This design was run with modified .lib files in place of the original ASAP7 PDK's. Gate delays, capacitances and power were changed (see the excerpt below), so these are not the results of the original ASAP7. The PDK's .lef, .gds and wire RC files are unchanged.

[config.mk]
export PLATFORM = asap7
export DESIGN_NAME = inst_queue_flat
export DESIGN_NICKNAME = d
export VERILOG_FILES = /design/src/rtl/inst_queue_if.sv /design/src/rtl/inst_queue.sv /design/src/flat_wrapper.sv
export SDC_FILE = /design/constraint.sdc
export NUM_CORES = 1
export LEC_CHECK = 0
export BC_NLDM_LIB_FILES = /design/modified/asap7sc7p5t_AO_RVT_FF_nldm_211120.lib /design/modified/asap7sc7p5t_INVBUF_RVT_FF_nldm_220122.lib /design/modified/asap7sc7p5t_OA_RVT_FF_nldm_211120.lib /design/modified/asap7sc7p5t_SIMPLE_RVT_FF_nldm_211120.lib /design/modified/asap7sc7p5t_SEQ_RVT_FF_nldm_220123.lib
export BUFFER_PORTS_ARGS = -buffer_cell BUFx2_ASAP7_75t_R
export CAP_MARGIN = 10
export CORE_ASPECT_RATIO = 0.75
export CORE_MARGIN = 1
export CORE_UTILIZATION = 45
export CORNER = BC
export CTS_CLUSTER_DIAMETER = 8
export CTS_CLUSTER_SIZE = 25
export DETAILED_ROUTE_END_ITERATION = 8
export PLACE_DENSITY = 0.67
export SLEW_MARGIN = 20
export SYNTH_ARGS = -nofsm -noshare
export SYNTH_HDL_FRONTEND = slang
export SYNTH_SLANG_ARGS = --single-unit
[constraint.sdc]
# times in ps, capacitances in fF
create_clock -name clk -period 420 [get_ports clk]
set_clock_uncertainty 15 [all_clocks]
set_input_delay 84 -clock clk [delete_from_list [all_inputs] [get_ports clk]]
set_output_delay 84 -clock clk [all_outputs]
set_load 2 [all_outputs]
[src/rtl/inst_queue_if.sv]
// inst_queue_if
//   Bundles the fetch-side and decode-side signals of the halfword
//   instruction queue.
//   slave  : the queue itself. It receives the memory word, the flush
//            and the consume count, and drives the decoder view and status.
//   master : the surrounding core, meaning the fetcher and the decoder.
//
//   Signals
//     from_memory         32       fetched word; [15:0] older, [31:16] younger
//     mem_valid           1        from_memory carries a new word
//     flush               1        branch redirect
//     flush_pc            16       halfword address of redirect target
//     num_items_consumed  2        entries retired by decoder (0..2)
//     first_inst          16       oldest entry (0 when not valid)
//     second_inst         16       next-oldest entry (0 when not valid)
//     first_valid         1        first_inst meaningful
//     second_valid        1        second_inst meaningful
//     first_pc            16       halfword address of first_inst
//     count               PTR_W+1  occupancy
//     should_memory_stall 1        fetcher must hold its address
//     overflow_err        1        sticky dropped-push flag
interface inst_queue_if #(
  parameter int PTR_W = 3
) ();

  logic [31:0]      from_memory;
  logic             mem_valid;
  logic             flush;
  logic [15:0]      flush_pc;
  logic [1:0]       num_items_consumed;
  logic [15:0]      first_inst;
  logic [15:0]      second_inst;
  logic             first_valid;
  logic             second_valid;
  logic [15:0]      first_pc;
  logic [PTR_W:0]   count;
  logic             should_memory_stall;
  logic             overflow_err;

  modport slave (
    input  from_memory, mem_valid, flush, flush_pc, num_items_consumed,
    output first_inst, second_inst, first_valid, second_valid, first_pc,
           count, should_memory_stall, overflow_err
  );

  modport master (
    output from_memory, mem_valid, flush, flush_pc, num_items_consumed,
    input  first_inst, second_inst, first_valid, second_valid, first_pc,
           count, should_memory_stall, overflow_err
  );

endinterface

[src/rtl/inst_queue.sv]
// inst_queue
//   This is a halfword instruction queue placed between instruction RAM
//   port A and the dual-issue decoder. Each 32-bit memory word is split
//   into two entries. The low half is the older entry, and the high half
//   is the younger one.
//   The queue presents its two oldest entries and retires 0, 1 or 2 of
//   them per cycle. It raises a stall request early enough to absorb one
//   word that is already in flight. A flush empties the queue.
//
//   Ports
//     clk          core clock; all state updates on posedge
//     CPU_RESET_n  asynchronous active-low reset
//     q            inst_queue_if.slave (see inst_queue_if for signals)
//
//   Optional build macro INST_QUEUE_BYPASS_EN
//     When this macro is defined and the queue is empty, an arriving word
//     (with no discard pending) is forwarded combinationally to
//     first/second in the same cycle. Entries consumed in that cycle are
//     never written, and the remainder is enqueued.
//     When the macro is not defined, there is no combinational path from
//     from_memory to the outputs.
module inst_queue #(
  parameter int DEPTH = 8,
  parameter int PTR_W = 3
) (
  input  logic         clk,
  input  logic         CPU_RESET_n,
  inst_queue_if.slave  q
);

  localparam int CW = PTR_W + 1;

  logic [15:0]    mem [DEPTH];
  logic [PTR_W-1:0] head_q, tail_q;
  logic [CW-1:0]  count_q;
  logic [15:0]    first_pc_q;
  logic           overflow_q;
  logic           drop_low_q;
  logic           discard_q;

  logic [15:0]    lo_half, hi_half;
  logic [1:0]     req, eff, eff_q, eff_w;
  logic [1:0]     push_size, push_len, start_idx;
  logic [CW-1:0]  avail, space;
  logic           push_req, push_ok, fits, bypass_hit;
  logic           we0, we1;
  logic [15:0]    wr_data0;
  logic [PTR_W-1:0] head_p1, tail_p1;

  assign lo_half = q.from_memory[15:0];
  assign hi_half = q.from_memory[31:16];
  assign head_p1 = head_q + PTR_W'(1);
  assign tail_p1 = tail_q + PTR_W'(1);

  always_comb begin
    req        = (q.num_items_consumed == 2'd3) ? 2'd2 : q.num_items_consumed;
    // The word arriving the cycle after a flush was fetched from the old
    // path and is discarded.
    push_req   = q.mem_valid && !discard_q && !q.flush;
    push_size  = drop_low_q ? 2'd1 : 2'd2;
`ifdef INST_QUEUE_BYPASS_EN
    bypass_hit = push_req && (count_q == '0);
`else
    bypass_hit = 1'b0;
`endif
    // In bypass, the decoder can only retire entries from the incoming word.
    avail      = bypass_hit ? CW'(push_size) : count_q;
    eff        = (CW'(req) > avail) ? avail[1:0] : req;
    eff_q      = bypass_hit ? 2'd0 : eff;
    eff_w      = bypass_hit ? eff : 2'd0;
    push_len   = push_size - eff_w;
    // Free space is measured after this cycle's consume, so a full queue
    // that is retiring 2 entries can still accept a word.
    space      = CW'(DEPTH) - count_q + CW'(eff_q);
    fits       = CW'(push_len) <= space;
    push_ok    = push_req && fits;
    // start_idx is the first half of the word that is actually stored.
    start_idx  = 2'(drop_low_q) + eff_w;
    wr_data0   = (start_idx == 2'd0) ? lo_half : hi_half;
    we0        = push_ok && (push_len != 2'd0);
    we1        = push_ok && (push_len == 2'd2);
  end

  always_ff @(posedge clk or negedge CPU_RESET_n) begin
    if (!CPU_RESET_n) begin
      head_q     <= '0;
      tail_q     <= '0;
      count_q    <= '0;
      first_pc_q <= '0;
      overflow_q <= 1'b0;
      drop_low_q <= 1'b0;
      discard_q  <= 1'b0;
    end else if (q.flush) begin
      head_q     <= '0;
      tail_q     <= '0;
      count_q    <= '0;
      first_pc_q <= q.flush_pc;
      drop_low_q <= q.flush_pc[0];
      discard_q  <= 1'b1;
    end else begin
      discard_q  <= 1'b0;
      head_q     <= head_q + PTR_W'(eff_q);
      first_pc_q <= first_pc_q + 16'(eff);
      if (push_ok) begin
        tail_q  <= tail_q + PTR_W'(push_len);
        count_q <= count_q - CW'(eff_q) + CW'(push_len);
      end else begin
        count_q <= count_q - CW'(eff_q);
      end
      if (push_req) begin
        drop_low_q <= 1'b0;
        if (!fits) overflow_q <= 1'b1;
      end
    end
  end

  // The storage needs no reset, because the outputs are gated by count.
  always_ff @(posedge clk) begin
    if (CPU_RESET_n && !q.flush) begin
      if (we0) mem[tail_q]  <= wr_data0;
      if (we1) mem[tail_p1] <= hi_half;
    end
  end

  always_comb begin
    q.first_inst   = 16'h0000;
    q.second_inst  = 16'h0000;
    q.first_valid  = 1'b0;
    q.second_valid = 1'b0;
    if (bypass_hit) begin
      q.first_valid  = 1'b1;
      q.first_inst   = drop_low_q ? hi_half : lo_half;
      q.second_valid = !drop_low_q;
      q.second_inst  = drop_low_q ? 16'h0000 : hi_half;
    end else begin
      if (count_q >= CW'(1)) begin
        q.first_valid = 1'b1;
        q.first_inst  = mem[head_q];
      end
      if (count_q >= CW'(2)) begin
        q.second_valid = 1'b1;
        q.second_inst  = mem[head_p1];
      end
    end
    q.first_pc            = first_pc_q;
    q.count               = count_q;
    // Stall is asserted with a 4-entry margin, so that the word already
    // leaving the registered RAM output still fits.
    q.should_memory_stall = count_q > CW'(DEPTH - 4);
    q.overflow_err        = overflow_q;
  end

endmodule

[src/flat_wrapper.sv]
// flat-port wrapper written by rule: the top's interface ports become plain ports
module inst_queue_flat 
#(
  parameter int DEPTH = 8,
  parameter int PTR_W = 3
)
  (clk, CPU_RESET_n, q_from_memory, q_mem_valid, q_flush, q_flush_pc, q_num_items_consumed, q_first_inst, q_second_inst, q_first_valid, q_second_valid, q_first_pc, q_count, q_should_memory_stall, q_overflow_err);
  inst_queue_if #(.PTR_W(PTR_W)) q_i ();
  input  logic clk;
  input  logic CPU_RESET_n;
  input wire logic [$bits(q_i.from_memory)-1:0] q_from_memory;
  input wire logic [$bits(q_i.mem_valid)-1:0] q_mem_valid;
  input wire logic [$bits(q_i.flush)-1:0] q_flush;
  input wire logic [$bits(q_i.flush_pc)-1:0] q_flush_pc;
  input wire logic [$bits(q_i.num_items_consumed)-1:0] q_num_items_consumed;
  output wire logic [$bits(q_i.first_inst)-1:0] q_first_inst;
  output wire logic [$bits(q_i.second_inst)-1:0] q_second_inst;
  output wire logic [$bits(q_i.first_valid)-1:0] q_first_valid;
  output wire logic [$bits(q_i.second_valid)-1:0] q_second_valid;
  output wire logic [$bits(q_i.first_pc)-1:0] q_first_pc;
  output wire logic [$bits(q_i.count)-1:0] q_count;
  output wire logic [$bits(q_i.should_memory_stall)-1:0] q_should_memory_stall;
  output wire logic [$bits(q_i.overflow_err)-1:0] q_overflow_err;
  assign q_i.from_memory = q_from_memory;
  assign q_i.mem_valid = q_mem_valid;
  assign q_i.flush = q_flush;
  assign q_i.flush_pc = q_flush_pc;
  assign q_i.num_items_consumed = q_num_items_consumed;
  assign q_first_inst = q_i.first_inst;
  assign q_second_inst = q_i.second_inst;
  assign q_first_valid = q_i.first_valid;
  assign q_second_valid = q_i.second_valid;
  assign q_first_pc = q_i.first_pc;
  assign q_count = q_i.count;
  assign q_should_memory_stall = q_i.should_memory_stall;
  assign q_overflow_err = q_i.overflow_err;
  inst_queue #(.DEPTH(DEPTH), .PTR_W(PTR_W)) u_core (.clk(clk), .CPU_RESET_n(CPU_RESET_n), .q(q_i));
endmodule
[asap7_excerpts/config.mk]
# Some lines of asap7/config.mk
# The design's config.mk overrides what is set with ?=.
export DONT_USE_CELLS          = *x1p*_ASAP7* *xp*_ASAP7*
export DONT_USE_CELLS          += SDF* ICG*
export MIN_ROUTING_LAYER       ?= M2
export MIN_CLK_ROUTING_LAYER   ?= M4
export MAX_ROUTING_LAYER       ?= M7
[asap7_excerpts/tech.lef]
# Some lines of asap7/lef/asap7_tech_1x_201209.lef
LAYER M2
  TYPE ROUTING ;
  DIRECTION HORIZONTAL ;
  WIDTH 0.018 ;
  PITCH 0.045 0.036 ;
END M2
LAYER M3
  TYPE ROUTING ;
  DIRECTION VERTICAL ;
  PITCH 0.036 ;
  WIDTH 0.018 ;
END M3
LAYER M4
  TYPE ROUTING ;
  DIRECTION HORIZONTAL ;
  PITCH 0.048 ;
  WIDTH 0.024 ;
END M4
LAYER M5
  TYPE ROUTING ;
  DIRECTION VERTICAL ;
  PITCH 0.048 ;
  WIDTH 0.024 ;
END M5
LAYER M6
  TYPE ROUTING ;
  DIRECTION HORIZONTAL ;
  PITCH 0.064 ;
  WIDTH 0.032 ;
END M6
LAYER M7
  TYPE ROUTING ;
  DIRECTION VERTICAL ;
  PITCH 0.064 ;
  WIDTH 0.032 ;
  TYPE ROUTING ;
  DIRECTION VERTICAL ;
END M7
# Some lines of asap7/lef/asap7sc7p5t_28_R_1x_220121a.lef
SITE asap7sc7p5t
  CLASS CORE ;
  SIZE 0.054 BY 0.270 ;
END asap7sc7p5t
[asap7_excerpts/setRC.tcl]
# Some lines of asap7/setRC.tcl
# kohm/um and fF/um, for estimates until the routed wires are extracted.
set_layer_rc -layer M2 -resistance 4.62311E-02 -capacitance 1.84542E-01
set_layer_rc -layer M3 -resistance 3.63251E-02 -capacitance 1.53955E-01
set_layer_rc -layer M4 -resistance 2.03083E-02 -capacitance 1.89434E-01
set_layer_rc -layer M5 -resistance 1.93005E-02 -capacitance 1.71593E-01
set_layer_rc -layer M6 -resistance 1.18619E-02 -capacitance 1.76146E-01
set_layer_rc -layer M7 -resistance 1.25311E-02 -capacitance 1.47030E-01
set_wire_rc -signal -resistance 3.23151E-02 -capacitance 1.73323E-01
set_wire_rc -clock -resistance 5.13971E-02 -capacitance 1.44549E-01
[asap7_excerpts/modified/cells.lib]
/* modified .lib: these are not the original PDK's values */
/* An excerpt, not the whole library; the values are the modified ones that the flow read. Cells:
   for some kinds of gate, the type with the most instances after synthesis (run 1). It also covers
   part of the worst setup path after layout (run 1). Some of that path's arcs have their delay
   table, with only the index points near the path's slews and loads. Of an arc's conditions, only
   those that set its delay on the path are kept. Further tables are examples, with their first few
   index points only. Units and nominal conditions, the same in each file, are given once. Other
   cells, attributes and tables are omitted. */
/* /design/modified/asap7sc7p5t_AO_RVT_FF_nldm_211120.lib (modified) */
library (asap7sc7p5t_AO_RVT_FF_nldm_211120) {
  delay_model : table_lookup;
  capacitive_load_unit (1,ff);
  leakage_power_unit : "1pW";
  time_unit : "1ps";
  voltage_unit : "1V";
  input_threshold_pct_fall : 50;
  input_threshold_pct_rise : 50;
  nom_voltage : 0.77;
  output_threshold_pct_fall : 50;
  output_threshold_pct_rise : 50;
  slew_lower_threshold_pct_fall : 10;
  slew_lower_threshold_pct_rise : 10;
  slew_upper_threshold_pct_fall : 90;
  slew_upper_threshold_pct_rise : 90;
  lu_table_template (delay_template_7x7_x1) {
    variable_1 : input_net_transition;
    variable_2 : total_output_net_capacitance;
  }
  power_lut_template (power_template_7x7_x1) {
    variable_1 : input_transition_time;
    variable_2 : total_output_net_capacitance;
  }
  cell (AO21x1_ASAP7_75t_R) {
    area : 0.08748;
    leakage_power () {
      value : 154.188;
    }
    pin (Y) {
      direction : output;
      function : "(A1 * A2) + (B)";
      timing () {
        related_pin : "A1";
        timing_sense : positive_unate;
        timing_type : combinational;
        cell_rise (delay_template_7x7_x1) {
          index_1 ("5, 10, 20");
          index_2 ("0.72, 1.44");
          values ( \
            "11.9363, 14.1383", \
            "12.7862, 14.9918", \
            "14.1934, 16.4394" \
          );
        }
      }
      internal_power () {
        related_pin : "B";
        when : "(!A1 * !A2)";
        rise_power (power_template_7x7_x1) {
          index_1 ("5, 10, 20");
          index_2 ("0.72, 1.44, 2.88");
          values ( \
            "0.115844, 0.121293, 0.12602", \
            "0.110281, 0.114766, 0.119658", \
            "0.107024, 0.111089, 0.116256" \
          );
        }
      }
    }
    pin (A1) {
      direction : input;
      capacitance : 0.663409;
    }
    pin (A2) {
      direction : input;
      capacitance : 0.678565;
    }
    pin (B) {
      direction : input;
      capacitance : 0.678875;
    }
  }
}
/* /design/modified/asap7sc7p5t_INVBUF_RVT_FF_nldm_220122.lib (modified) */
library (asap7sc7p5t_INVBUF_RVT_FF_nldm_211120) {
  lu_table_template (delay_template_7x7_x1) {
    variable_1 : input_net_transition;
    variable_2 : total_output_net_capacitance;
  }
  cell (BUFx2_ASAP7_75t_R) {
    area : 0.0729;
    leakage_power () {
      value : 173.957;
    }
    pin (Y) {
      direction : output;
      function : "A";
    }
    pin (A) {
      direction : input;
      capacitance : 0.69245;
    }
  }
  cell (BUFx6f_ASAP7_75t_R) {
    area : 0.1458;
    pin (Y) {
      direction : output;
      function : "A";
      timing () {
        related_pin : "A";
        timing_sense : positive_unate;
        timing_type : combinational;
        cell_fall (delay_template_7x7_x1) {
          index_1 ("10, 20, 40, 80");
          index_2 ("2.88, 5.76, 11.52");
          values ( \
            "17.6419, 19.779, 23.4234", \
            "21.7016, 23.8718, 27.4494", \
            "27.5282, 29.8188, 33.5623", \
            "35.7011, 38.192, 42.218" \
          );
        }
      }
    }
    pin (A) {
      direction : input;
      capacitance : 1.59979;
    }
  }
  cell (INVx1_ASAP7_75t_R) {
    area : 0.04374;
    leakage_power () {
      value : 74.3649;
    }
    pin (Y) {
      direction : output;
      function : "!A";
      timing () {
        related_pin : "A";
        timing_sense : negative_unate;
        timing_type : combinational;
        cell_rise (delay_template_7x7_x1) {
          index_1 ("5, 10");
          index_2 ("0.72, 1.44");
          values ( \
            "6.58952, 9.09509", \
            "8.46473, 11.2287" \
          );
        }
      }
    }
    pin (A) {
      direction : input;
      capacitance : 0.834134;
    }
  }
}
/* /design/modified/asap7sc7p5t_OA_RVT_FF_nldm_211120.lib (modified) */
library (asap7sc7p5t_OA_RVT_FF_nldm_211120) {
  lu_table_template (delay_template_7x7_x1) {
    variable_1 : input_net_transition;
    variable_2 : total_output_net_capacitance;
  }
  power_lut_template (power_template_7x7_x1) {
    variable_1 : input_transition_time;
    variable_2 : total_output_net_capacitance;
  }
  cell (OA211x2_ASAP7_75t_R) {
    area : 0.11664;
    leakage_power () {
      value : 255.997;
    }
    pin (Y) {
      direction : output;
      function : "(A1 * B * C) + (A2 * B * C)";
      internal_power () {
        related_pin : "C";
        when : "(!A1 * A2 * B)";
        rise_power (power_template_7x7_x1) {
          index_1 ("5, 10, 20");
          index_2 ("1.44, 2.88");
          values ( \
            "0.251546, 0.258122", \
            "0.249213, 0.255566", \
            "0.246318, 0.251685" \
          );
        }
      }
    }
    pin (A1) {
      direction : input;
      capacitance : 0.497873;
    }
    pin (A2) {
      direction : input;
      capacitance : 0.524785;
    }
    pin (B) {
      direction : input;
      capacitance : 0.402056;
    }
    pin (C) {
      direction : input;
      capacitance : 0.41148;
    }
  }
  cell (OAI22x1_ASAP7_75t_R) {
    area : 0.1458;
    pin (Y) {
      direction : output;
      function : "(!A1 * !A2) + (!B1 * !B2)";
      timing () {
        related_pin : "B1";
        timing_sense : negative_unate;
        timing_type : combinational;
        when : "(A1 * !A2 * !B2)";
        cell_fall (delay_template_7x7_x1) {
          index_1 ("20, 40, 80, 160");
          index_2 ("0.72, 1.44, 2.88");
          values ( \
            "14.8184, 17.3139, 21.9668", \
            "18.0445, 20.9775, 26.4267", \
            "21.9764, 25.8627, 32.4933", \
            "26.4652, 31.4546, 40.3575" \
          );
        }
      }
    }
    pin (A1) {
      direction : input;
      capacitance : 1.10183;
    }
    pin (A2) {
      direction : input;
      capacitance : 1.22837;
    }
    pin (B1) {
      direction : input;
      capacitance : 1.01604;
    }
    pin (B2) {
      direction : input;
      capacitance : 1.14932;
    }
  }
}
/* /design/modified/asap7sc7p5t_SIMPLE_RVT_FF_nldm_211120.lib (modified) */
library (asap7sc7p5t_SIMPLE_RVT_FF_nldm_250407) {
  lu_table_template (delay_template_7x7) {
    variable_1 : input_net_transition;
    variable_2 : total_output_net_capacitance;
  }
  cell (AND3x1_ASAP7_75t_R) {
    area : 0.08748;
    cell_leakage_power : 143.796;
    leakage_power () {
      value : 143.796;
    }
    pin (Y) {
      direction : output;
      function : "(A * B * C)";
      timing () {
        related_pin : "A";
        timing_sense : positive_unate;
        timing_type : combinational;
        cell_rise (delay_template_7x7) {
          index_1 ("5, 10");
          index_2 ("0.72, 1.44");
          values ( \
            "20.043, 23.3005", \
            "21.6409, 24.8803" \
          );
        }
      }
    }
    pin (A) {
      direction : input;
      capacitance : 0.555324;
    }
    pin (B) {
      direction : input;
      capacitance : 0.52058;
    }
    pin (C) {
      direction : input;
      capacitance : 0.548604;
    }
  }
  cell (FAx1_ASAP7_75t_R) {
    area : 0.20412;
    cell_leakage_power : 309.766;
    leakage_power () {
      value : 309.766;
    }
    pin (CON) {
      direction : output;
      function : "(!A * !B) + (!A * !CI) + (!B * !CI)";
      timing () {
        related_pin : "A";
        timing_sense : negative_unate;
        timing_type : combinational;
        cell_rise (delay_template_7x7) {
          index_1 ("5, 10, 20");
          index_2 ("0.72, 1.44, 2.88");
          values ( \
            "23.1761, 29.4129, 41.7495", \
            "25.4107, 31.6684, 44.0416", \
            "29.4984, 35.7558, 48.1602" \
          );
        }
      }
    }
    pin (SN) {
      direction : output;
      function : "(A * B * !CI) + (A * !B * CI) + (!A * B * CI) + (!A * !B * !CI)";
    }
    pin (A) {
      direction : input;
      capacitance : 2.32934;
    }
    pin (B) {
      direction : input;
      capacitance : 2.55586;
    }
    pin (CI) {
      direction : input;
      capacitance : 1.88247;
    }
  }
  cell (NAND2x1_ASAP7_75t_R) {
    area : 0.08748;
    cell_leakage_power : 102.232;
    leakage_power () {
      value : 102.232;
    }
    pin (Y) {
      direction : output;
      function : "(!A) + (!B)";
    }
    pin (A) {
      direction : input;
      capacitance : 0.992662;
    }
    pin (B) {
      direction : input;
      capacitance : 0.994106;
    }
  }
  cell (NAND2x2_ASAP7_75t_R) {
    area : 0.1458;
    pin (Y) {
      direction : output;
      function : "(!A) + (!B)";
      timing () {
        related_pin : "B";
        timing_sense : negative_unate;
        timing_type : combinational;
        cell_rise (delay_template_7x7) {
          index_1 ("5, 10");
          index_2 ("2.88, 5.76");
          values ( \
            "13.6768, 20.1416", \
            "16.2679, 22.7634" \
          );
        }
      }
    }
    pin (A) {
      direction : input;
      capacitance : 1.93116;
    }
    pin (B) {
      direction : input;
      capacitance : 2.04402;
    }
  }
  cell (NOR2x1_ASAP7_75t_R) {
    area : 0.08748;
    cell_leakage_power : 61.9284;
    leakage_power () {
      value : 61.9284;
    }
    pin (Y) {
      direction : output;
      function : "(!A * !B)";
      timing () {
        related_pin : "A";
        timing_sense : negative_unate;
        timing_type : combinational;
        cell_rise (delay_template_7x7) {
          index_1 ("5, 10");
          index_2 ("0.72, 1.44, 2.88");
          values ( \
            "10.5026, 13.4267, 19.1458", \
            "12.3891, 15.4065, 21.1542" \
          );
        }
      }
    }
    pin (A) {
      direction : input;
      capacitance : 1.12212;
    }
    pin (B) {
      direction : input;
      capacitance : 1.13732;
    }
  }
  cell (OR3x1_ASAP7_75t_R) {
    area : 0.08748;
    cell_leakage_power : 206.043;
    leakage_power () {
      value : 206.043;
    }
    pin (Y) {
      direction : output;
      function : "(A) + (B) + (C)";
      timing () {
        related_pin : "B";
        timing_sense : positive_unate;
        timing_type : combinational;
        cell_fall (delay_template_7x7) {
          index_1 ("10, 20, 40");
          index_2 ("0.72, 1.44");
          values ( \
            "18.4501, 20.7777", \
            "20.4521, 22.7778", \
            "23.6486, 26.0508" \
          );
        }
      }
    }
    pin (A) {
      direction : input;
      capacitance : 0.647158;
    }
    pin (B) {
      direction : input;
      capacitance : 0.607055;
    }
    pin (C) {
      direction : input;
      capacitance : 0.639805;
    }
  }
  cell (TIEHIx1_ASAP7_75t_R) {
    area : 0.04374;
    cell_leakage_power : 2.48211;
    leakage_power () {
      value : 2.48211;
    }
    pin (H) {
      direction : output;
      function : "1";
    }
  }
  cell (XNOR2x2_ASAP7_75t_R) {
    area : 0.16038;
    cell_leakage_power : 390.543;
    leakage_power () {
      value : 390.543;
    }
    pin (Y) {
      direction : output;
      function : "(A * B) + (!A * !B)";
      timing () {
        related_pin : "A";
        timing_sense : non_unate;
        timing_type : combinational;
        cell_rise (delay_template_7x7) {
          index_1 ("5, 10");
          index_2 ("1.44, 2.88");
          values ( \
            "26.9559, 29.9035", \
            "28.4579, 31.4125" \
          );
        }
      }
    }
    pin (A) {
      direction : input;
      capacitance : 1.26622;
    }
    pin (B) {
      direction : input;
      capacitance : 1.18678;
    }
  }
}
/* /design/modified/asap7sc7p5t_SEQ_RVT_FF_nldm_220123.lib (modified) */
library (asap7sc7p5t_SEQ_RVT_FF_nldm_220123) {
  lu_table_template (delay_template_7x7) {
    variable_1 : input_net_transition;
    variable_2 : total_output_net_capacitance;
  }
  power_lut_template (passive_power_template_7x1) {
    variable_1 : input_transition_time;
  }
  cell (DFFASRHQNx1_ASAP7_75t_R) {
    area : 0.37908;
    pin (QN) {
      direction : output;
      function : "IQN";
      timing () {
        related_pin : "CLK";
        timing_sense : non_unate;
        timing_type : rising_edge;
        cell_fall (delay_template_7x7) {
          index_1 ("10, 20");
          index_2 ("2.88, 5.76, 11.52");
          values ( \
            "66.1635, 79.3571, 100.64", \
            "70.0058, 83.2001, 104.48" \
          );
        }
      }
    }
    pin (CLK) {
      direction : input;
      capacitance : 0.412585;
    }
    pin (D) {
      direction : input;
      capacitance : 0.511212;
    }
    pin (RESETN) {
      direction : input;
      capacitance : 0.658385;
    }
    pin (SETN) {
      direction : input;
      capacitance : 0.954857;
    }
    ff (IQN,IQNN) {
      clear : "!SETN";
      clocked_on : "CLK";
      next_state : "!D";
      preset : "!RESETN";
    }
  }
  cell (DFFHQNx1_ASAP7_75t_R) {
    area : 0.2916;
    leakage_power () {
      value : 412.913;
    }
    pin (QN) {
      direction : output;
      function : "IQN";
    }
    pin (CLK) {
      direction : input;
      capacitance : 0.428048;
      internal_power () {
        when : "(!D * !QN)";
        fall_power (passive_power_template_7x1) {
          index_1 ("5, 10, 20");
          values ( \
            "1.08761, 1.07883, 1.07101" \
          );
        }
      }
    }
    pin (D) {
      direction : input;
      capacitance : 0.509507;
    }
    ff (IQN,IQNN) {
      clocked_on : "CLK";
      next_state : "!D";
    }
  }
}
(results with the modified .lib)
---- Word-level counts from Yosys, hierarchy flattened ----
Memories as Yosys holds them, arrays and structs flattened.
Cells that the tools add are included.
word-level totals
  bits of input ports ..................... 54
  register bits after elaboration ......... 29
  memories kept ........................... 1
  RAM bits ................................ 128
  output and inout port bits .............. 56
  word-level logic and storage cells ...... 62
memories
  memory      depth  width  read ports  clocked after memory_dff  wr ports  line              RTL
  u_core.mem  8      16     2           0                         2         inst_queue.sv:33  logic [15:0] mem [DEPTH];
cells by class
  reduce and logical (&&, ||, !) cells .... 13
  multiplexer cells ....................... 23
  $lt $le $gt $ge ......................... 5
  equal/unequal tests ..................... 2
  bitwise gates (word level) .............. 2
  $add $sub $neg .......................... 9
operator list
  cell                 count
  $mux 16              4
  $add 16x2->16        1
  $mux 1               11
  $mux 3               3
  $add 4x2->4          2
  $mux 4               2
  $add 3x1->3 const B  2
  $add 3x2->3          2
  $logic_and 1x1->1    6
  $mux 2               3
  $reduce_bool 2->1    3
  $eq 2x2->1 const B   2
  $ge 4x1->1 const B   1
  $ge 4x2->1 const B   1
  $gt 2x4->1           1
  $gt 4x3->1 const B   1
  $le 2x4->1           1
  $sub 4x2->4          1
  $sub 4x4->4 const A  1
  $reduce_and 3->1     1
  $logic_not 1->1      2
  $logic_not 2->1      1
  $not 1->1            2

---- Longest topological paths before layout ----
Gate-level depths: netlist (run 1).
  depth in word-level cells ............... 11
  depth in mapped cells ................... 11
  gate-level depth less buffers ........... 10

---- Least setup slack after synthesis (run 1) ----
No wires, ideal clock.
  path kind ............................... register to register
  from .................................... reg u_core.count_q[0] (netlist: u_core.q.count[0])
  to ...................................... mem u_core.mem[2][11]
  slack ................................... -73.5 ps
  data required time ...................... 384.3 ps
  stages on the path, launching flop included .. 12
  data arrival time ....................... 457.8 ps
  period minus slack after synthesis ...... 493.5 ps
  path through ............................ DFFASRHQNx1 INVx1 OA21x2 FAx1 NAND2x1 OR4x1 AO21x1 AND2x2 BUFx3 BUFx2 OAI21x1 AO31x2
RTL lines
  element                   line               RTL
  start: declaration        inst_queue.sv:35   logic [CW-1:0] count_q;
  start signal: assignment  inst_queue.sv:106  count_q <= count_q - CW'(eff_q) + CW'(push_len);
  start signal: assignment  inst_queue.sv:108  count_q <= count_q - CW'(eff_q);
  end: declaration          inst_queue.sv:33

---- Final worst setup path (run 1) ----
  from .................................... reg u_core.head_q[0]
  to ...................................... out q_first_inst[9]
on the way
  cells in the longest elaborated chain, start to end .. 2
ends and longest elaborated chain
  element                   line                RTL
  start: declaration        inst_queue.sv:34    logic [PTR_W-1:0] head_q, tail_q;
  start signal: assignment  inst_queue.sv:102   head_q <= head_q + PTR_W'(eff_q);
  $mem_v2 8x16              --
  $mux 16                   inst_queue.sv:136   if (count_q >= CW'(1)) begin
  end: declaration          flat_wrapper.sv:16  output wire logic [$bits(q_i.first_inst)-1:0] q_first_inst;
Every way passes these cells.

---- Cells and area after synthesis (run 1), for the excerpt's cell types ----
cells by type
  library cell      count  area of all instances (sq um)
  INVx1             153    6.692
  AO21x1            152    13.297
  DFFHQNx1          128    37.325
  OA211x2           109    12.714
  BUFx2             106    7.727
  NAND2x1           90     7.873
  OR3x1             77     6.736
  AND3x1            62     5.424
  OAI22x1           51     7.436
  NOR2x1            39     3.412
  DFFASRHQNx1       29     10.993
  XNOR2x2           11     1.764
  BUFx6f            5      0.729
  NAND2x2           4      0.583
  FAx1              3      0.612
  TIEHIx1           1      0.044
  other types (27)  365    45.227
  total             1,385  168.589

---- Cell delays on the worst setup path of the routed design (run 1) ----
Extracted parasitics: loads include the wires, and delays are computed at the effective capacitance, not at the whole load.
launch
  path kind ............................... register to output
  launch clock arrival .................... 86.1 ps
arc by arc
  library cell  timing arc  transitions   input wire delay (ps)  slew at the input (ps)  fanout  output load (fF)  cell delay (ps)
  DFFASRHQNx1   CLK to QN   rise to fall  0.0                    15.3                    2       3.29              70.0
  BUFx6f        A to Y      fall to fall  0.1                    40.2                    3       8.13              30.3
  BUFx6f        A to Y      fall to fall  2.3                    18.0                    2       3.44              21.3
  NAND2x2       B to Y      fall to rise  0.2                    8.8                     3       5.14              20.5
  BUFx10        A to Y      rise to rise  0.3                    38.1                    23      28.66             36.9
  OAI22x1       B1 to Y     rise to fall  14.9                   56.8                    1       0.68              19.5
  OR3x1         B to Y      fall to fall  0.1                    24.6                    1       0.58              20.7
  OA211x2       B to Y      fall to fall  0.1                    8.3                     1       0.99              38.0
  BUFx3         A to Y      fall to fall  0.1                    15.5                    1       2.67              22.0
at the end point
  data arrival time ....................... 384.0 ps
  data required time ...................... 321.0 ps
  slack ................................... -63.0 ps

(results with the modified .lib)
==> run summary, run 1 <==
The run finished, with violations left. The final reports fail on setup timing. The post-synthesis compound-gate area fraction came out at 0.404. The global-route usage over all layers is 0.142. Of the available clock period, the critical path in the final layout requires 1.15.

VDD sags by at most 7.18 mV. In the final layout, the multi-input gates occupy 105 µm². The final critical-path required period came out at 483 ps. The switching share of total power came out at 0.287. The area of the core came out at 367 µm². The count of final max-slew check failures came out at 0. The worst hold path terminates at u_core.q.first_pc[1].

Including well taps, the total number of placed cells is 1621. The startpoint identified for the worst hold timing path is q_flush_pc[1]. By area, the combinational part of the netlist is dominated by compound AO/OA/AOI/OAI gates. The combined flip-flop and latch cell area came out at 48.3 µm². The net count reported at finish is 1631. After technology mapping, the gate count stands at 1385.

The largest total area in the synthesized netlist belongs to DFFHQNx1_ASAP7_75t_R. The power per standard cell area is 19400 nW/µm². The leakage power is 313 nW. The completed layout was analyzed and its total power is 3.88 mW. Of the total synthesized cell area, the portion taken by AND, OR, NAND and NOR gates is 0.185. The boundary pin count is 110. The tree is rooted in a BUFx8_ASAP7_75t_R. The data arrival time at the worst-slack endpoint came out at 384 ps. The worst setup timing slack at the placement stage is -42.4 ps. The HPWL after detailed placement is 3660 µm. The first TritonRoute pass finished after 5 iterations. The number of warnings reported in the yosys synthesis log came out at 1. Among all flip-flop cells after synthesis, the most frequent one is DFFHQNx1_ASAP7_75t_R. The count of state elements after synthesis came out at 157. The routed design has 5710 µm of wire. Relative to the synthesized area, the layout overhead comes to 18.7%. The average cell area after synthesis is 0.122 µm².

The global-route wire length before repair came out at 7800 µm. For the worst flop-to-flop path, the logic depth is 13. The initial core utilization is 0.459. After the first detailed-routing iteration, the DRC count stood at 412.

The largest driver fanout on the critical path came out at 23. By area the synthesized netlist is led by DFFHQNx1_ASAP7_75t_R 22%, AO21x1_ASAP7_75t_R 7.9%, OA211x2_ASAP7_75t_R 7.5%. The share of the synthesized area in the top cell type is 0.221. The type of element capturing the critical path is a primary output.

The layout has 1867 filler cells. The row count came out at 61. The total of max-cap violations is 0.

The final worst setup slack came out at -63.0 ps. The total of buffers placed on input and output ports came out at 109. The average routed wire per standard cell came out at 3.34 µm. The data required time at the worst endpoint is 321 ps. The share of final-layout standard cells stronger than drive strength 1 is 0.373. After clock tree synthesis, the clock-pin slew on the worst setup and hold paths is 15 ps.

The level count of the clock H-tree came out at 4. Dividing the detail-routed via count by the number of cells gives 9.09. Of the total synthesized cell area, the portion taken by full adders, half adders and majority gates is 0.00363.

The detailed router placed 15535 vias in this run. Of the total power, registers draw 0.314. Setup repair after global routing could not meet its margin everywhere.

The setup check on the worst reg-to-reg path leaves a slack of -10 ps. The number of nets still failing antenna checks after routing is 0. The height of the chip is 18.8 µm. The cell area after synthesis is 169 µm².

The via count of the first global-routing pass is 13030. In this run the critical register-to-register path is launched from u_core.q.count[0]. The DRC violations left is 0. The die covers 457 µm². The clock tree from TritonCTS is built.

The post-synthesis cell type count came out at 43. Once layout is complete, the cells apart from fillers number 1709. The tightest min-delay check is of the in -> reg type. The longest clock path from root to sink contains 2 buffers. At the end of routability-driven placement, the weighted congestion stood at 0.604. In the synthesized netlist the async set-or-reset flop fraction comes to 0.185. The switching power total is 1.12 mW. The hold-critical path depth came out at 2. Of the synthesized area, sequential elements account for 0.287. The top achievable clock speed is 2070 MHz. The count of antenna diodes in the layout is 0.

The number of endpoints failing setup at the final stage is 39. For this design, the sink count on the clock tree is 157. The pin count of the biggest net entering global routing came out at 46. The worst slew slack as a fraction of its limit is 0.465. Internal power comes to 2.77 mW. The combinational share of power came out at 0.439.

The setup path with the least slack is of type reg -> out. The overall die width is 24.3 µm. STA classifies the critical path startpoint as a register.

The remaining global-route overflow came out at 0. The TritonCTS buffer count came out at 17. The area share of xor/xnor cells in the synthesized design is 0.0206. The final count of hold timing violations is 0. The later-pin clock latency in the skew report is 87 ps. The worst register-to-register path ends at u_core.mem[2][2]. Setup total negative slack on the finished layout was measured at -1699 ps.

Of the total power, the clock network draws 0.247. For the pin with the worst max-slew slack, the measured transition is 171 ps.
==> cell type report <==
type	instances	share of cell area
repair buffers	269	0.144
flip-flops and latches	157	0.241
multi-input cells	944	0.523
well taps	122	0.0178
tie cells	29	0.00634
clock buffers	23	0.0291
clock inverters	9	0.00299
inverters	156	0.0350
==> power groups by stage <==
stage	clock network, mW	registers [mW]	logic (mW)
3_5_place_dp	0	1.25	1.49
5_1_grt	0.977	1.22	1.75
2_1_floorplan	0	1.23	1.12
3_3_place_gp	0	1.25	1.48
6_report	0.960	1.22	1.70
4_1_cts	0.959	1.22	1.64
==> through the flow <==
step / hold slack (ps) / util / area, µm²
global route: 0.204 / 0.545 / 200
CTS: 0.338 / 0.528 / 194
global placement: 44.5 / 0.500 / 184
finish: 2.35 / 0.545 / 200
detailed placement: 45.1 / 0.500 / 184
floorplan: 41.6 / - / 171
==> layer usage <==
metal / up-vias / track usage / wire length [µm]
M1: 5357 / - / -
M2: 8360 / 0.335 / 1910
M3: 1599 / 0.270 / 2570
M4: 205 / 0.0658 / 1090
M5: 12 / 0.0244 / 135
M6: 2 / 0 / 7
M7: - / 0 / 1
==> cells in the final DEF, fill, tap and decap left out, types with 8 or more instances in the layout <==
cell                     netlist  routed
AND2x2_ASAP7_75t_R            59      52
AND3x1_ASAP7_75t_R            62      61
AO21x1_ASAP7_75t_R           152     150
AO21x2_ASAP7_75t_R             6       8
AO221x1_ASAP7_75t_R           35      35
AO22x1_ASAP7_75t_R            63      61
AO31x2_ASAP7_75t_R            16      16
AO32x1_ASAP7_75t_R            27      27
AOI21x1_ASAP7_75t_R           11      11
AOI22x1_ASAP7_75t_R           21      21
BUFx12f_ASAP7_75t_R            0      12
BUFx16f_ASAP7_75t_R            0      18
BUFx2_ASAP7_75t_R            106      96
BUFx3_ASAP7_75t_R             13      97
BUFx4f_ASAP7_75t_R             3       9
BUFx6f_ASAP7_75t_R             5      53
DFFASRHQNx1_ASAP7_75t_R       29      29
DFFHQNx1_ASAP7_75t_R         128     128
INVx1_ASAP7_75t_R            153     151
NAND2x1_ASAP7_75t_R           90      82
NAND2x2_ASAP7_75t_R            4      12
NOR2x1_ASAP7_75t_R            39      34
OA211x2_ASAP7_75t_R          109     109
OA21x2_ASAP7_75t_R            41      41
OAI21x1_ASAP7_75t_R           25      25
OAI22x1_ASAP7_75t_R           51      51
OR2x2_ASAP7_75t_R              8       8
OR3x1_ASAP7_75t_R             77      77
TIEHIx1_ASAP7_75t_R            1      29
XNOR2x2_ASAP7_75t_R           11      11
==> how the worst max path moves through the flow <==
| stage | cells past startpoint | start | to | slack [ps] |
|---|---|---|---|---|
| final | 8 | u_core.head_q[0] | q_first_inst[9] | -63 |
| after global routing | 8 | u_core.head_q[0] | q_first_inst[9] | -74 |
| after CTS | 8 | u_core.head_q[0] | q_first_inst[5] | -59 |
| after detailed placement | 12 | q_num_items_consumed[0] | u_core.mem[3][12] | -42 |
| after global placement | 11 | q_num_items_consumed[0] | u_core.mem[3][5] | -40 |
| after floorplan | 10 | u_core.q.count[0] | u_core.mem[2][12] | -42 |
==> state kept, by name, indices dropped and copies added (netlist names) <==
name and cells:
u_core.q.count 4, u_core.discard_q 1, u_core.tail_q 3, u_core.q.overflow_err 1, u_core.q.first_pc 16, u_core.head_q 3, u_core.drop_low_q 1, u_core.mem 128
==> worst max-delay path, stage by stage (launching register included) <==
cell and delay, ps:
DFFASRHQNx1_ASAP7_75t_R 70, BUFx6f_ASAP7_75t_R 30, BUFx6f_ASAP7_75t_R 21, NAND2x2_ASAP7_75t_R 21, BUFx10_ASAP7_75t_R 37, OAI22x1_ASAP7_75t_R 20
OR3x1_ASAP7_75t_R 21, OA211x2_ASAP7_75t_R 38, BUFx3_ASAP7_75t_R 22
==> logic make-up after synthesis <==
family / count (synthesis)
AND/OR/NAND/NOR: 351
buffers and inverters: 283
adder cells (fa/ha/maj): 3
AO/OA/AOI/OAI: 569
flip-flops: 157
XOR/XNOR: 21
other: 1
==> synthesized netlist by cell type, types with 11 or more instances <==
| library cell | n |
|---|---|
| OR3x1_ASAP7_75t_R | 77 |
| AO22x1_ASAP7_75t_R | 63 |
| BUFx3_ASAP7_75t_R | 13 |
| AND2x2_ASAP7_75t_R | 59 |
| NAND2x1_ASAP7_75t_R | 90 |
| AND3x1_ASAP7_75t_R | 62 |
| OAI22x1_ASAP7_75t_R | 51 |
| XNOR2x2_ASAP7_75t_R | 11 |
| BUFx2_ASAP7_75t_R | 106 |
| DFFASRHQNx1_ASAP7_75t_R | 29 |
| NOR2x1_ASAP7_75t_R | 39 |
| AO32x1_ASAP7_75t_R | 27 |
| AO31x2_ASAP7_75t_R | 16 |
| OA211x2_ASAP7_75t_R | 109 |
| AO21x1_ASAP7_75t_R | 152 |
| AOI21x1_ASAP7_75t_R | 11 |
| INVx1_ASAP7_75t_R | 153 |
| AO221x1_ASAP7_75t_R | 35 |
| OAI21x1_ASAP7_75t_R | 25 |
| OA21x2_ASAP7_75t_R | 41 |
| DFFHQNx1_ASAP7_75t_R | 128 |
| AOI22x1_ASAP7_75t_R | 21 |
==> repair_timing <==
| action | CTS | global route |
|---|---|---|
| pin swaps | 9 | 24 |
| hold endpoints to repair | 6 | 0 |
| hold buffers | 6 | 0 |
| endpoints found under the setup margin | 39 | 125 |
| setup buffers | 11 | 18 |
| gates cloned | 5 | 16 |
| resized for setup | 67 | 55 |
Note: power is estimated with default switching activity, not from simulation.
==> inputs of run 2 (changes only) <==
HOLD_SLACK_MARGIN = 10.0   (was unset)
(results with the modified .lib)
==> run 2 against run 1 <==
The run still ends with setup timing unresolved. Register-to-register slack barely moved. Cell count increased by 1.9%. Die area did not move. Non-clock buffer count is 32 higher. Wire length is 0.16% lower. Total power is 0.22% higher. Sequential power about the same. Global-route usage hardly changed. Setup slack gained 0.77 ps. Via count rose by 0.32%. Critical endpoint is now q_first_inst[2].
==> run summary, run 2 (synthesis gave the netlist of run 1 again) <==
The global-route usage over all layers is 0.142 (+0.000462). The net count reported at finish is 1663 (+2.0%). The number of violations reported at the end of detailed-routing iteration 0 came out at 391 (-5.1%). The total of buffers placed on input and output ports is 109 (unchanged). The worst slew slack as a fraction of its limit is 0.472 (+0.00671).

The count of antenna diodes in the layout came to 0 (unchanged). The final critical-path required period came to 482 ps (-0.770 ps). The path depth of the worst reg2reg path is 13 (unchanged). The height of the chip is 18.8 µm (unchanged). The worst setup path is captured at a primary output. The peak supply drop is 7.18 mV (about the same). The switching share of total power was 0.286 (-0.000907). The final reports fail on setup timing. The wire length on M4 is 1080 µm (-0.64%). The average routed wire per standard cell was 3.28 µm (-2.0%). The via density per instance came out at 8.95 (-1.5%). The run finished, with violations left. The count of final max-slew check failures came out at 0 (unchanged).

Walking the worst path, the cells encountered are BUFx6f > BUFx6f > NAND2x2 > BUFx6f > OAI22x1 > OR3x1 > OA211x2 > BUFx3. The later-pin clock latency in the skew report is 88 ps (about the same). The root buffer cell is BUFx8_ASAP7_75t_R. STA classifies the critical path startpoint as a register. The clock net sink count came to 157 (unchanged). The boundary pin count was 110 (unchanged). The critical path is of the reg -> out type. The TritonCTS buffer count came to 17 (unchanged).

In the layout the commonest cells are 151 x INVx1_ASAP7_75t_R, 150 x AO21x1_ASAP7_75t_R, 129 x BUFx2_ASAP7_75t_R, 128 x DFFHQNx1_ASAP7_75t_R, 109 x OA211x2_ASAP7_75t_R. TritonCTS built the clock tree. The final weighted congestion in routability-driven placement came out at 0.604 (unchanged).

The overall die width came to 24.3 µm (unchanged). The data arrival time at the worst-slack endpoint is 383 ps (about the same). The setup slack of the most critical reg-to-reg path is -9 ps (about the same). The area enclosed by the die boundary is 457 µm² (unchanged).

The endpoint identified for the worst register-to-register timing path is u_core.mem[2][2]. The wire length on M3 is 2580 µm (+0.19%). The slew at the pin closest to its max-slew limit came out at 169 ps (-2.15 ps). The last element of the critical path is q_first_inst[2].

The detailed-routing wirelength on M2 is 1910 µm (about the same). The final count of hold timing violations is 0 (unchanged). The DRC violations left came out at 0 (unchanged). The global-route wire length before repair is 7830 µm (+0.42%).

The part of the power in registers came out at 0.313 (about the same). In this design, the largest share of critical-path delay is due to buffers and inverters. In this run the critical register-to-register path is launched from u_core.q.count[0]. Setup repair after global routing could not meet its margin everywhere. The highest-delay cell along the critical path is DFFASRHQNx1_ASAP7_75t_R.

The clock network power share came out at 0.247 (about the same). The number of optimization iterations in the first detailed-route pass is 5 (unchanged). The half-perimeter wire length after placement came out at 3660 µm (unchanged). The power per standard cell area is 19200 nW/µm² (-0.90%).

The maximum count of clock buffers along a single path came out at 2 (unchanged). The fill cell total of the finished layout is 1860 (-0.37%). The via count of the first global-routing pass is 13185 (+1.2%).

The share of final-layout standard cells stronger than drive strength 1 was 0.385 (+0.0124). Tracing the worst setup path back leads to its startpoint at u_core.head_q[0]. The worst setup timing slack at the placement stage is -42.4 ps (unchanged). The remaining global-route overflow is 0 (unchanged). The number of nets still failing antenna checks after routing came to 0 (unchanged). The clock edge transition at the registers on the reported setup and hold paths came out at 16 ps (about the same). The logic depth of the worst path, buffers included is 8 (unchanged). The total design power came out at 3.89 mW (+0.22%). The largest driver fanout on the critical path is 8 (-65%).

The level count of the clock H-tree came out at 4 (unchanged). The top achievable clock speed is 2070 MHz (+0.16%). The combinational share of power came to 0.440 (about the same). The leakage power came out at 315 nW (+0.72%). The buffering stage count on the worst path with inverters included is 4 (unchanged). The final worst setup slack is -62.2 ps (+0.770 ps).

The final routed wirelength across all metal layers came to 5700 µm (-0.16%). The initial core utilization came out at 0.459 (unchanged). The total number of vias is 15585 (+0.32%). The data required time at the worst endpoint came out at 321 ps (about the same). The most numerous cell type found on the critical path is BUFx6f_ASAP7_75t_R. The worst hold path belongs to the class in -> reg. The area added between synthesis and finish is 20.0%. The pin count of the biggest net entering global routing is 46 (unchanged). The switching power total is 1.11 mW (about the same). The number of endpoints failing setup at the final stage came out at 42 (+7.7%). The largest incremental delay on the critical path is 70 ps (about the same). The flip-flop count of the largest register after layout is 128 (unchanged). The row count is 61 (unchanged). The area of the core is 367 µm² (unchanged). The total of max-cap violations was 0 (unchanged). u_core.mem holds more flip-flops than any other register. The library cell used most frequently in the layout, excluding fill and tap cells, is INVx1_ASAP7_75t_R. The internal power came out at 2.78 mW (+0.35%). The share of the clock period used by the worst path is 1.15 (-0.00183).
[run 2: layout make-up]
cell class                      instances  area [µm²]  area share
Multi-Input combinational cell        944         105       0.518
Sequential cell                       157        48.3       0.239
Timing Repair Buffer                  301        31.0       0.153
Inverter                              156        7.01      0.0347
Clock buffer                           23        5.83      0.0288
Tap cell                              122        3.56      0.0176
Tie cell                               29        1.27     0.00627
Clock inverter                          9       0.598     0.00295
[run 2: worst min-delay path by stage]
stage,start,end,slack [ps],cells past startpoint
after floorplan,u_core.mem[3][15],u_core.mem[3][15],42,1
after global placement,u_core.mem[3][15],u_core.mem[3][15],45,1
after detailed placement,u_core.mem[3][15],u_core.mem[3][15],45,1
after CTS,q_flush_pc[6],u_core.q.first_pc[6],13,3
after global routing,q_flush_pc[6],u_core.q.first_pc[6],13,3
final,q_flush_pc[6],u_core.q.first_pc[6],16,3
[run 2: per-layer routing]
metal,share of wire,up-vias,GRT usage
M7,0.00018,-,0
M6,0.00070,2,0
M5,0.023,4,0.0254
M4,0.19,178,0.0641
M3,0.45,1578,0.271
M2,0.33,8402,0.337
M1,-,5421,-
[run 2: power by group through the flow]
stage	logic (mW)	clock network [mW]	registers [mW]
after floorplan	1.12	0	1.23
after global placement	1.48	0	1.25
after detailed placement	1.49	0	1.25
after CTS	1.65	0.959	1.22
after global routing	1.76	0.977	1.22
final	1.71	0.959	1.22
[run 2: worst reg2reg max path: stages, from the launching register on]
cell                     delay (ps)
DFFASRHQNx1_ASAP7_75t_R          65
INVx2_ASAP7_75t_R                14
OA21x2_ASAP7_75t_R               30
FAx1_ASAP7_75t_R                 63
BUFx3_ASAP7_75t_R                31
NAND2x2_ASAP7_75t_R              12
OR3x1_ASAP7_75t_R                19
AO21x2_ASAP7_75t_R               21
AOI21x1_ASAP7_75t_R              14
BUFx6f_ASAP7_75t_R               27
BUFx6f_ASAP7_75t_R               30
NAND2x2_ASAP7_75t_R              17
BUFx6f_ASAP7_75t_R               35
OAI22x1_ASAP7_75t_R              16
[run 2: what timing repair did]
| action | CTS | global route |
|---|---|---|
| setup buffers | 11 | 18 |
| gates cloned | 5 | 15 |
| hold endpoints to repair | 71 | 0 |
| hold buffers | 39 | 0 |
| pin swaps | 9 | 24 |
| resized for setup | 67 | 53 |
| setup endpoints to repair | 39 | 125 |
[run 2: through the flow]
stage	hold slack (ps)	TNS (ps)	utilization	cell area [µm²]	std cells
4_1_cts	12.7	-1592	0.535	196	1708
3_5_place_dp	45.1	-3209	0.500	184	1621
2_1_floorplan	41.6	-4607	-	171	1413
3_3_place_gp	44.5	-2975	0.500	184	1621
6_report	16.3	-1711	0.551	202	1741
5_1_grt	13.0	-2381	0.551	202	1741
==> inputs of run 3 (changes only) <==
HOLD_SLACK_MARGIN = unset   (was 10.0)
SKIP_LAST_GASP = 1   (was unset)
(results with the modified .lib)
==> run 3 against run 2 <==
The flow still finishes with violations (setup timing). Global-route usage fell by 0.052 points. Combinational power fell by 2%. Die area did not move. Cell area fell by 1.4%. Critical endpoint is now q_first_inst[9].
==> run summary, run 3 (synthesis gave the netlist of run 1 again) <==
The run finished, with violations left. The checks that failed: setup timing. The placed cell area came out at 184 µm² (unchanged). The average routed wire per standard cell is 3.34 µm (+1.9%). The slowest stage of the critical path belongs to the cell DFFASRHQNx1_ASAP7_75t_R. The critical path startpoint category is a register. The global-route usage over all layers came to 0.142 (-0.000523). The flip-flop count of the largest register after layout was 128 (unchanged). The area enclosed by the die boundary came to 457 µm² (unchanged).

The count of final max-slew check failures is 0 (unchanged). The clock edge transition at the registers on the reported setup and hold paths was 15 ps (about the same). TritonCTS built the clock tree. The data arrival time at the worst-slack endpoint is 385 ps (about the same). The global-route wire length before repair came out at 7800 µm (-0.49%). The routing usage on M4 was 0.0669 (+0.00273). The clock net sink count is 157 (unchanged).

The most frequent cell on the critical path is BUFx6f_ASAP7_75t_R. The total design power came out at 3.85 mW (-1.1%). The via count of the first global-routing pass is 12998 (-1.4%). The final weighted congestion in routability-driven placement is 0.604 (unchanged). Tracing the worst setup path back leads to its startpoint at u_core.head_q[0]. The final worst setup slack is -63.6 ps (-1.40 ps).

The final critical-path required period is 484 ps (+1.40 ps). The total number of vias was 15525 (-0.38%). The start point of the worst hold path is q_flush_pc[1].

The area of the core came out at 367 µm² (unchanged). The largest driver fanout on the critical path is 23 (+15). In this run the critical register-to-register path is launched from u_core.q.count[0]. The largest incremental delay on the critical path came out at 70 ps (about the same). The top achievable clock speed is 2070 MHz (-0.29%). More flip-flops sit in one register than any other, and that register is u_core.mem. The remaining global-route overflow came out at 0 (unchanged). The TritonCTS buffer count is 17 (unchanged).

The global-route track usage on M2 is 0.334 (-0.00267). The number of endpoints failing setup at the final stage came out at 34 (-19%). The final count of hold timing violations is 0 (unchanged). The maximum count of clock buffers along a single path came out at 2 (unchanged). The worst setup timing slack at the placement stage came to -42.4 ps (unchanged). The data required time at the worst endpoint came to 321 ps (about the same).

The number of violations reported at the end of detailed-routing iteration 0 was 440 (+13%). The initial core utilization came out at 0.459 (unchanged). The number of optimization iterations in the first detailed-route pass came out at 5 (unchanged). The height of the chip was 18.8 µm (unchanged).

The power per standard cell area came out at 19300 nW/µm² (+0.32%). The count of antenna diodes in the layout was 0 (unchanged). The via density per instance is 9.08 (+1.5%). The critical path goes through BUFx6f > BUFx6f > NAND2x2 > BUFx10 > OAI22x1 > OR3x1 > OA211x2 > BUFx2. The half-perimeter wire length after placement came to 3660 µm (unchanged). The final routed wirelength across all metal layers came to 5710 µm (about the same). The share of final-layout standard cells stronger than drive strength 1 is 0.372 (-0.0137). The level count of the clock H-tree is 4 (unchanged). The total of max-cap violations came out at 0 (unchanged).

Setup repair after global routing could not meet its margin everywhere. The boundary pin count came out at 110 (unchanged). The DRC violations left is 0 (unchanged).

The peak supply drop was 7.16 mV (-0.28%). The total negative slack for setup checks is -1734 ps (-23.7 ps). The overall die width is 24.3 µm (unchanged).

The type of element capturing the critical path is a primary output. The global-route track usage on M3 is 0.269 (-0.00147). CTS placed an instance of BUFx8_ASAP7_75t_R at the clock tree root.

The kind of path behind the tightest hold check is in -> reg. The worst setup path is of the reg -> out kind. The post-route cell area was 199 µm² (-1.4%).

The row count is 61 (unchanged). The later-pin clock latency in the skew report came out at 87 ps (about the same). Leaving out fill and tap cells, the most frequent cells in the layout are 151 x INVx1_ASAP7_75t_R, 150 x AO21x1_ASAP7_75t_R, 128 x DFFHQNx1_ASAP7_75t_R, 114 x BUFx2_ASAP7_75t_R, 109 x OA211x2_ASAP7_75t_R.

The total of buffers placed on input and output ports is 109 (unchanged). The area added between synthesis and finish came out at 18.3%. The most congested layer reported by global routing is M2. The worst slew slack as a fraction of its limit was 0.468 (-0.00383). The pin count of the biggest net entering global routing came out at 46 (unchanged). The share of the clock period used by the worst path is 1.15 (+0.00334). The number of nets still failing antenna checks after routing came out at 0 (unchanged). The commonest non-fill, non-tap cell in the layout is INVx1_ASAP7_75t_R. The leakage power came out at 310 nW (-1.4%).

The net count reported at finish came out at 1631 (-1.9%). The slew at the pin closest to its max-slew limit came out at 170 ps (+1.23 ps).
-- run 3: area by class of cell --
| cell class | instances | area, µm² |
|---|---|---|
| clock buffer | 23 | 5.83 |
| clock inverter | 9 | 0.598 |
| fill | 1871 | 168 |
| inverter | 156 | 7.01 |
| multi-input combinational | 944 | 105 |
| sequential | 157 | 48.3 |
| tap | 122 | 3.56 |
| tie | 29 | 1.27 |
| timing repair buffer | 269 | 28.3 |
-- run 3: path summary, 6_finish.rpt --
| check | slack, ps | endpoint | cells after the start |
|---|---|---|---|
| hold reg to reg | 47 | u_core.mem[7][9] | 2 |
| hold / removal | 3 | u_core.q.first_pc[1] | 2 |
| setup / recovery | -64 | q_first_inst[9] | 8 |
| max in group asynchronous | 328 | u_core.q.first_pc[14] | 3 |
| min in group asynchronous | 14 | u_core.q.first_pc[0] | 3 |
| setup reg to reg | -9 | u_core.mem[2][2] | 13 |
-- run 3: per-layer routing --
| layer | vias to the layer above | share of wire | wire length (µm) |
|---|---|---|---|
| M1 | 5357 | - | - |
| M2 | 8369 | 0.34 | 1920 |
| M3 | 1588 | 0.45 | 2570 |
| M4 | 201 | 0.19 | 1070 |
| M5 | 8 | 0.023 | 132 |
| M6 | 2 | 0.0023 | 13 |
| M7 | - | 0.00018 | 1 |
-- run 3: power breakdown --
| part | switching, mW | internal (mW) |
|---|---|---|
| combinational | 0.730 | 0.941 |
| clock | 0.259 | 0.701 |
| sequential | 0.118 | 1.10 |
-- run 3: through the flow --
step,hold slack (ps),cells,utilization
6_report,3.19,1709,0.543
5_1_grt,0.204,1709,0.543
4_1_cts,0.338,1675,0.527
3_5_place_dp,45.1,1621,0.500
3_3_place_gp,44.5,1621,0.500
2_1_floorplan,41.6,1413,-
-- run 3: critical path, delay by kind of cell, from the launching register on --
kind | cells | cell delay (ps)
and+or+nand+nor | 2 | 41
buffers and inverters | 4 | 113
DFF | 1 | 70
AOI/OAI and AO/OA | 2 | 57
-- run 3: timing repair --
action                                  in CTS  in global routing
cloned                                       5                 16
resized for setup                           43                 52
pin swaps                                    6                 24
hold endpoints to repair                     6                  0
setup buffers                               11                 18
hold buffers                                 6                  0
endpoints found under the setup margin      39                125
